==> src/rtl/systolic_pkg.sv <==
// Shared definitions for the systolic array source side: defaults, feeder states,
// sequence lengths and flattened matrix indexing.
package systolic_pkg;

  localparam int DEF_DATA_WIDTH = 32;
  localparam int DEF_N          = 4;

  typedef enum logic [2:0] {
    IDLE,
    CLEAR,
    STREAM,
    DRAIN,
    DONE
  } feeder_state_e;

  // Streaming covers the full skew; the array's completion counter uses TOTAL_LEN.
  localparam int STREAM_LEN = 2 * DEF_N - 1;
  localparam int TOTAL_LEN  = 3 * DEF_N - 2;

  function automatic int elem_idx(input int r, input int c, input int n = DEF_N);
    return r * n + c;
  endfunction

endpackage

==> src/rtl/skew_lane_mux.sv <==
// Picks the element one feeder lane presents at step t of the diagonal skew,
// or zero when the lane is outside its active window.
module skew_lane_mux import systolic_pkg::*; #(
  parameter int DATA_WIDTH = DEF_DATA_WIDTH,
  parameter int N          = DEF_N,
  parameter int LANE       = 0,
  parameter int TW         = $clog2(3 * N),
  parameter bit TRANSPOSE  = 1'b0
) (
  input  logic [N*N*DATA_WIDTH-1:0] mat_i,
  input  logic [TW-1:0]             t_i,
  output logic [DATA_WIDTH-1:0]     elem_o
);

  // tap_t[bit][j]: candidate j gated by its step match; at most one j matches.
  logic [DATA_WIDTH-1:0][N-1:0] tap_t;

  for (genvar j = 0; j < N; j++) begin : g_tap
    // Row lanes walk along their row; column lanes walk down their column.
    localparam int E = TRANSPOSE ? elem_idx(j, LANE, N) : elem_idx(LANE, j, N);
    logic hit;
    assign hit = (int'(t_i) == LANE + j);
    for (genvar b = 0; b < DATA_WIDTH; b++) begin : g_bit
      assign tap_t[b][j] = hit & mat_i[E*DATA_WIDTH + b];
    end
  end

  for (genvar b = 0; b < DATA_WIDTH; b++) begin : g_or
    assign elem_o[b] = |tap_t[b];
  end

endmodule

==> src/rtl/systolic_feeder.sv <==
// Captures one A/B pair, then clears the array, streams skewed rows/columns,
// waits for the grid to drain and pulses done. Every output is a flop.
module systolic_feeder import systolic_pkg::*; #(
  parameter int DATA_WIDTH = DEF_DATA_WIDTH,
  parameter int N          = DEF_N
) (
  input  logic                      clk_i,
  input  logic                      rst_i,
  input  logic [N*N*DATA_WIDTH-1:0] mat_a_i,
  input  logic [N*N*DATA_WIDTH-1:0] mat_b_i,
  input  logic                      valid_i,
  output logic                      ready_o,
  output logic [N*DATA_WIDTH-1:0]   left_o,
  output logic [N*DATA_WIDTH-1:0]   up_o,
  output logic                      clr_o,
  output logic                      busy_o,
  output logic                      done_o
);

  localparam int MW = N * N * DATA_WIDTH;
  localparam int TW = $clog2(3 * N);
  localparam logic [TW-1:0] T_STREAM_END = TW'(2 * N - 2);
  localparam logic [TW-1:0] T_DRAIN_END  = TW'(3 * N - 3);

  feeder_state_e state_q, state_d;
  logic [TW-1:0] t_q, t_d;
  logic [MW-1:0] mat_a_q, mat_a_d, mat_b_q, mat_b_d;

  logic [N-1:0][DATA_WIDTH-1:0] left_sel, up_sel;
  logic [N-1:0][DATA_WIDTH-1:0] left_q, left_d, up_q, up_d;
  logic ready_q, ready_d, busy_q, busy_d, clr_q, clr_d, done_q, done_d;

  always_comb begin
    state_d = state_q;
    t_d     = t_q;
    mat_a_d = mat_a_q;
    mat_b_d = mat_b_q;
    case (state_q)
      IDLE: begin
        if (valid_i) begin
          mat_a_d = mat_a_i;
          mat_b_d = mat_b_i;
          state_d = CLEAR;
        end
      end
      CLEAR: begin
        state_d = STREAM;
        t_d     = '0;
      end
      STREAM: begin
        t_d = t_q + 1'b1;
        if (t_q == T_STREAM_END) state_d = DRAIN;
      end
      DRAIN: begin
        t_d = t_q + 1'b1;
        if (t_q == T_DRAIN_END) state_d = DONE;
      end
      DONE: begin
        state_d = IDLE;
        t_d     = '0;
      end
      default: begin
        state_d = IDLE;
        t_d     = '0;
      end
    endcase
  end

  // Lane selection runs on the next step so the flopped lanes line up with state.
  for (genvar i = 0; i < N; i++) begin : g_lane
    skew_lane_mux #(
      .DATA_WIDTH(DATA_WIDTH), .N(N), .LANE(i), .TW(TW), .TRANSPOSE(1'b0)
    ) u_row (
      .mat_i (mat_a_q),
      .t_i   (t_d),
      .elem_o(left_sel[i])
    );
    skew_lane_mux #(
      .DATA_WIDTH(DATA_WIDTH), .N(N), .LANE(i), .TW(TW), .TRANSPOSE(1'b1)
    ) u_col (
      .mat_i (mat_b_q),
      .t_i   (t_d),
      .elem_o(up_sel[i])
    );
  end

  always_comb begin
    ready_d = (state_d == IDLE);
    busy_d  = (state_d != IDLE);
    clr_d   = (state_d == CLEAR);
    done_d  = (state_d == DONE);
    left_d  = (state_d == STREAM) ? left_sel : '0;
    up_d    = (state_d == STREAM) ? up_sel   : '0;
  end

  always_ff @(posedge clk_i or posedge rst_i) begin
    if (rst_i) begin
      state_q <= IDLE;
      t_q     <= '0;
      mat_a_q <= '0;
      mat_b_q <= '0;
      left_q  <= '0;
      up_q    <= '0;
      ready_q <= 1'b1;
      busy_q  <= 1'b0;
      clr_q   <= 1'b0;
      done_q  <= 1'b0;
    end else begin
      state_q <= state_d;
      t_q     <= t_d;
      mat_a_q <= mat_a_d;
      mat_b_q <= mat_b_d;
      left_q  <= left_d;
      up_q    <= up_d;
      ready_q <= ready_d;
      busy_q  <= busy_d;
      clr_q   <= clr_d;
      done_q  <= done_d;
    end
  end

  assign ready_o = ready_q;
  assign busy_o  = busy_q;
  assign clr_o   = clr_q;
  assign done_o  = done_q;
  assign left_o  = left_q;
  assign up_o    = up_q;

endmodule

==> config.mk <==
export PLATFORM = asap7
export DESIGN_NAME = systolic_feeder
export DESIGN_NICKNAME = d
export VERILOG_FILES = /design/src/rtl/systolic_pkg.sv /design/src/rtl/skew_lane_mux.sv /design/src/rtl/systolic_feeder.sv
export SDC_FILE = /design/constraint.sdc
export NUM_CORES = 2
export LEC_CHECK = 0
export BUFFER_PORTS_ARGS = -buffer_cell BUFx2_ASAP7_75t_R
export CAP_MARGIN = 20
export CORE_UTILIZATION = 40
export CORNER = BC
export CTS_CLUSTER_DIAMETER = 10
export DETAILED_ROUTE_END_ITERATION = 8
export GPL_TIMING_DRIVEN = 0
export PLACE_DENSITY_LB_ADDON = 0.15
export SLEW_MARGIN = 20
export SYNTH_ARGS = -nofsm -noshare
export SYNTH_HDL_FRONTEND = slang
export SYNTH_SLANG_ARGS = --single-unit
==> constraint.sdc <==
# times in ps, capacitances in fF
create_clock -name clk_i -period 5540 [get_ports clk_i]
set_input_delay 277 -clock clk_i [delete_from_list [all_inputs] [get_ports clk_i]]
set_output_delay 277 -clock clk_i [all_outputs]
set_load 2 [all_outputs]
* Yosys cells after proc, flatten, opt, wreduce, memory -nomap -nowiden
Cells that the tools add are included.
** Storage, ports and cells
- Output and inout port bits :: 260
- Register bits :: 1291
- Logic and storage cells :: 1324
** Cells by class
- Reductions and logical operators :: 262
- Equal/unequal tests :: 14
- Bitwise operators :: 1024
- $add $sub $neg :: 1
- Muxes and demuxes :: 7
** Operators with widths (number)
- 1-bit AND :: 1024
- 4-bit OR reduction :: 256
- 128-bit 2-to-1 mux :: 2
- 4-bit equality test, second input constant :: 4
- 4-bit by 3-bit equality test with 1-bit output, second input constant :: 3
- 3-bit case mux with 4 select lines :: 1
- 3-bit by 2-bit equality test with 1-bit output, second input constant :: 3
- 3-bit 2-to-1 mux :: 3
- 4-bit case mux with 2 select lines :: 1
- 3-bit by 1-bit equality test with 1-bit output, second input constant :: 2
- 3-bit logical NOT :: 2
- 4-bit by 1-bit adder with 4-bit output, second input constant :: 1
- 4-bit by 2-bit equality test with 1-bit output, second input constant :: 1
- 4-bit logical NOT :: 1
- 3-bit equality test, second input constant :: 1
- 3-bit nonzero test :: 1
- 2-bit AND reduction :: 1
- 2-bit OR reduction :: 1

* Logic depth before layout (Yosys ltp)
- Depth after elaboration :: 7
- Mapped depth :: 11
- Mapped depth without buffers :: 7

* Cells and area by module
From an unflattened synthesis, not the netlist that was laid out.
** Unflattened totals
- Cells, all modules :: 6264
- Area total of the unflattened synthesis :: 913.597 um2
** By module, submodules not included
- systolic_feeder :: times used 1, area an instance 794.508 um2, cells each 5240, seq. area each 489.013 um2
- skew_lane_mux (g_lane[2].u_col ...) :: times used 2, area an instance 18.327 um2, cells each 185, seq. area each 0.000 um2
- skew_lane_mux (g_lane[0].u_col ...) :: times used 2, area an instance 17.263 um2, cells each 154, seq. area each 0.000 um2
- skew_lane_mux (g_lane[1].u_col ...) :: times used 2, area an instance 12.014 um2, cells each 86, seq. area each 0.000 um2
- skew_lane_mux (g_lane[3].u_col ...) :: times used 2, area an instance 11.941 um2, cells each 87, seq. area each 0.000 um2

* Least setup slack after synthesis
Ideal clock, no wire load.
- Path type :: in2reg
- Start :: in valid_i
- End :: reg up_q (netlist bit up_o[92])
- Data arrival time :: 434.8 ps
- Cell stages on the path :: 8
- Data required time :: 5534.1 ps
- Setup slack :: 5099.2 ps
- Cell sequence :: INVx1 -> OR3x1 -> BUFx2 -> OA211x2 -> AND2x2 -> BUFx3 -> BUFx2 -> OA211x2
** RTL lines
- from (decl) :: line systolic_feeder.sv:11 : input logic valid_i,
- to (signal assigned) :: line systolic_feeder.sv:114 : up_q <= up_d;
- to (decl) :: line systolic_feeder.sv:30 : logic [N-1:0][DATA_WIDTH-1:0] left_q, left_d, up_q, up_d;

==> results.json <==
{
  "synth_warnings": 1,
  "clockPowerShare": 0.176,
  "finClkSkew_ps": 11.05,
  "yosysTopAreaCellShare": 0.5697,
  "ys_top_cells_by_count": "1290 x DFFASRHQNx1, 1213 x OA21x2, 759 x NAND2x1, 543 x INVx1, 329 x BUFx2",
  "clock_path_buffers": 3,
  "die_y_microns": 48.32,
  "p_leak_nw": 532.2,
  "fin_crit_ps": 592.1,
  "synth_area_leader_cell": "DFFASRHQNx1",
  "cts-resized-gates": 0,
  "synth_area_per_cell_sq_um": 0.1634,
  "cp_common_cell": "BUFx16f",
  "grt_use_total": 0.1519,
  "crit_path_start": "rst_i",
  "rsz0062_at_grt": "no",
  "grt_max_degree": 50,
  "timing.setup.tns_ps": 0,
  "tightest_slew_ps": 124.3,
  "cts-buffers-inserted": 79,
  "vias": 64539,
  "dieArea_sq_um": 2335,
  "first_pass_iters": 4,
  "p_seq_frac": 0.344,
  "comb_power_share": 0.480,
  "place_ws_ps": 4923,
  "cts.reportedPaths.clkPinSlew_ps": 14,
  "n_fill_cell": 11096,
  "maxCapViolCount": 0,
  "path_cells": "BUFx2, INVx3, BUFx16f, BUFx16f, BUFx16f, BUFx16f, BUFx16f, BUFx16f, BUFx16f, BUFx16f, BUFx16f, BUFx16f",
  "cts_tree": "built",
  "synth-main-ff-cell": "DFFASRHQNx1",
  "r2r_cells": 9,
  "vias_per_cell": 7.656,
  "dp.cells": 8287,
  "syn-cell-area_sq_um": 858.4,
  "r2r_slack_ps": 5198,
  "crit_path_end": "mat_a_q[301]",
  "io_pins": 1287,
  "h-tree-depth": 3,
  "hold_viol_final": 0,
  "ys_top_cells_by_area": "DFFASRHQNx1 57%, OA21x2 14%, NAND2x1 7.7%, OAI22x1 5.1%, OR2x2 2.8%",
  "drc": 0,
  "rows": 171,
  "synthCells": 5252,
  "finalMaxSlewViolations": 0,
  "cp_max_fo": 44,
  "synth_most_common_cell": "DFFASRHQNx1",
  "port_buffers": 1286,
  "wl_mm": 30.46,
  "cts_setup_buffers": 0,
  "p_sw_frac": 0.3597,
  "hold_path_class": "reg2reg",
  "hold_buffers": 0,
  "setup_viol": 0,
  "n_antenna_cell": 0,
  "p_total_w": 0.002019,
  "initial_core_util": 0.4017,
  "cp_data_arrival_time_ps": 687,
  "finalCritPeriodShare": 0.1069,
  "whs_ps": 46.78,
  "r2r-end": "up_o[67]",
  "timing.final.ws_setup_ps": 4948,
  "fin_cells": 8430,
  "critPathKind": "in2async",
  "overflow": 0,
  "cts_root_buf": "BUFx16f",
  "internal-power_w": 0.001292,
  "outcome": "completed",
  "grt_pass1_vias": 57216,
  "p_per_area_nw_per_um2": 1876,
  "ant_nets": 0,
  "drive_gt1_frac": 0.4388,
  "p_sw_w": 0.0007263,
  "cp.required_ps": 5635,
  "synth_seq_cells": 1290,
  "die_x_microns": 48.32,
  "ys_types": 35,
  "relSlewSlack": 0.6116,
  "drtIter0Drc": 1437,
  "syn_to_final_growth_pct": 25.38,
  "cp_slowest_cell": "BUFx16f",
  "crit_path_start_kind": "input port",
  "vdd_drop_max_mv": 0.5203,
  "dp_hpwl_mm": 24.11,
  "grt_pass1_wl_mm": 41.26,
  "hold_depth": 2,
  "fmax_ghz": 1.689,
  "ys_seq_area_frac": 0.5697,
  "slowest_delay_ps": 29,
  "cp-end-kind": "async pin",
  "layout.nets": 8967,
  "wl_per_cell_microns": 3.613,
  "clkLatencyLatePin_ps": 85,
  "async_flop_share": 1.000,
  "place_congestion": 0.6221,
  "cts.sinks": 1290,
  "coreArea_sq_um": 2137,
  "r2r-start": "state_q[0]"
}
## sequential cells by signal, summed over array words and instances (netlist names)
signal,flops
mat_b_q,512
t_q,4
busy_o,1
state_q,2
clr_o,1
done_o,1
up_o,128
mat_a_q,512
ready_o,1
left_o,128
## cells by family after synthesis
logic type	count (synthesis)	share of synthesized area
flops	1290	0.5697
other cells	1	0.00005096
buf+inv	961	0.06874
simple gates	1139	0.1167
compound gates	1861	0.2448
## worst max-delay path, delay by kind of cell
kind                   cells  cell delay [ps]
buffers and inverters     12              277
## power groups by stage
stage	clock network, W	registers, W	logic, W
CTS	0.000356	0.000695	0.000967
global route	0.000367	0.000702	0.00100
detailed placement	0	0.000702	0.000964
floorplan	0	0.000742	0.000794
finish	0.000355	0.000695	0.000969
global placement	0	0.000775	0.000956
## how the worst min path moves through the flow
stage	startpoint	end	slack, ps
2_1_floorplan	mat_b_q[103]	mat_b_q[103]	46
3_3_place_gp	mat_a_q[328]	mat_a_q[328]	48
3_5_place_dp	mat_a_q[322]	mat_a_q[322]	48
4_1_cts	mat_b_q[154]	up_o[26]	45
5_1_grt	mat_a_q[146]	left_o[50]	47
6_report	mat_b_q[224]	up_o[96]	47
## per-stage QoR
| stage | instance area (sq um) | util |
|---|---|---|
| after detailed placement | 1031 | 0.4827 |
| final | 1076 | 0.5037 |
| after floorplan | 914.8 | - |
| after global routing | 1076 | 0.5037 |
| after CTS | 1076 | 0.5037 |
| after global placement | 1021 | 0.4778 |
## metal layers
layer	global-route usage	part of all wire	wire [microns]	vias up
M3	0.2791	0.44	13390	5145
M4	0.07844	0.16	4733	928
M1	-	-	-	21611
M2	0.3388	0.34	10270	36835
M6	0.002108	0.0015	46	2
M5	0.06042	0.066	2025	18
M7	0	0	0	-
## final cells by class
class / instances / area (sq um) / area share
Buffer: 416 / 35.08 / 0.03259
Timing Repair Buffer: 1318 / 104.0 / 0.09664
Tie cell: 1290 / 56.42 / 0.05243
Clock buffer: 107 / 38.32 / 0.03560
Tap cell: 428 / 12.48 / 0.01160
Inverter: 545 / 23.95 / 0.02226
Multi-Input combinational cell: 3000 / 310.3 / 0.2883
Clock inverter: 36 / 6.663 / 0.006191
Sequential cell: 1290 / 489.0 / 0.4544
## placed cells by master (no fill, tap or decap), types with 33 or more instances in the layout
master	synthesis	routed
BUFx2	329	1625
DFFASRHQNx1	1290	1290
TIEHIx1	1	1290
OA21x2	1213	1213
NAND2x1	759	759
INVx1	543	542
OAI22x1	298	298
OR2x2	277	277
AO32x1	126	126
BUFx24	0	72
AND3x1	70	70
OA211x2	67	67
OAI21x1	65	65
AO22x2	54	54
BUFx16f	0	41
BUFx3	33	33
BUFx6f	33	33
(Power assumes the default switching activity.)
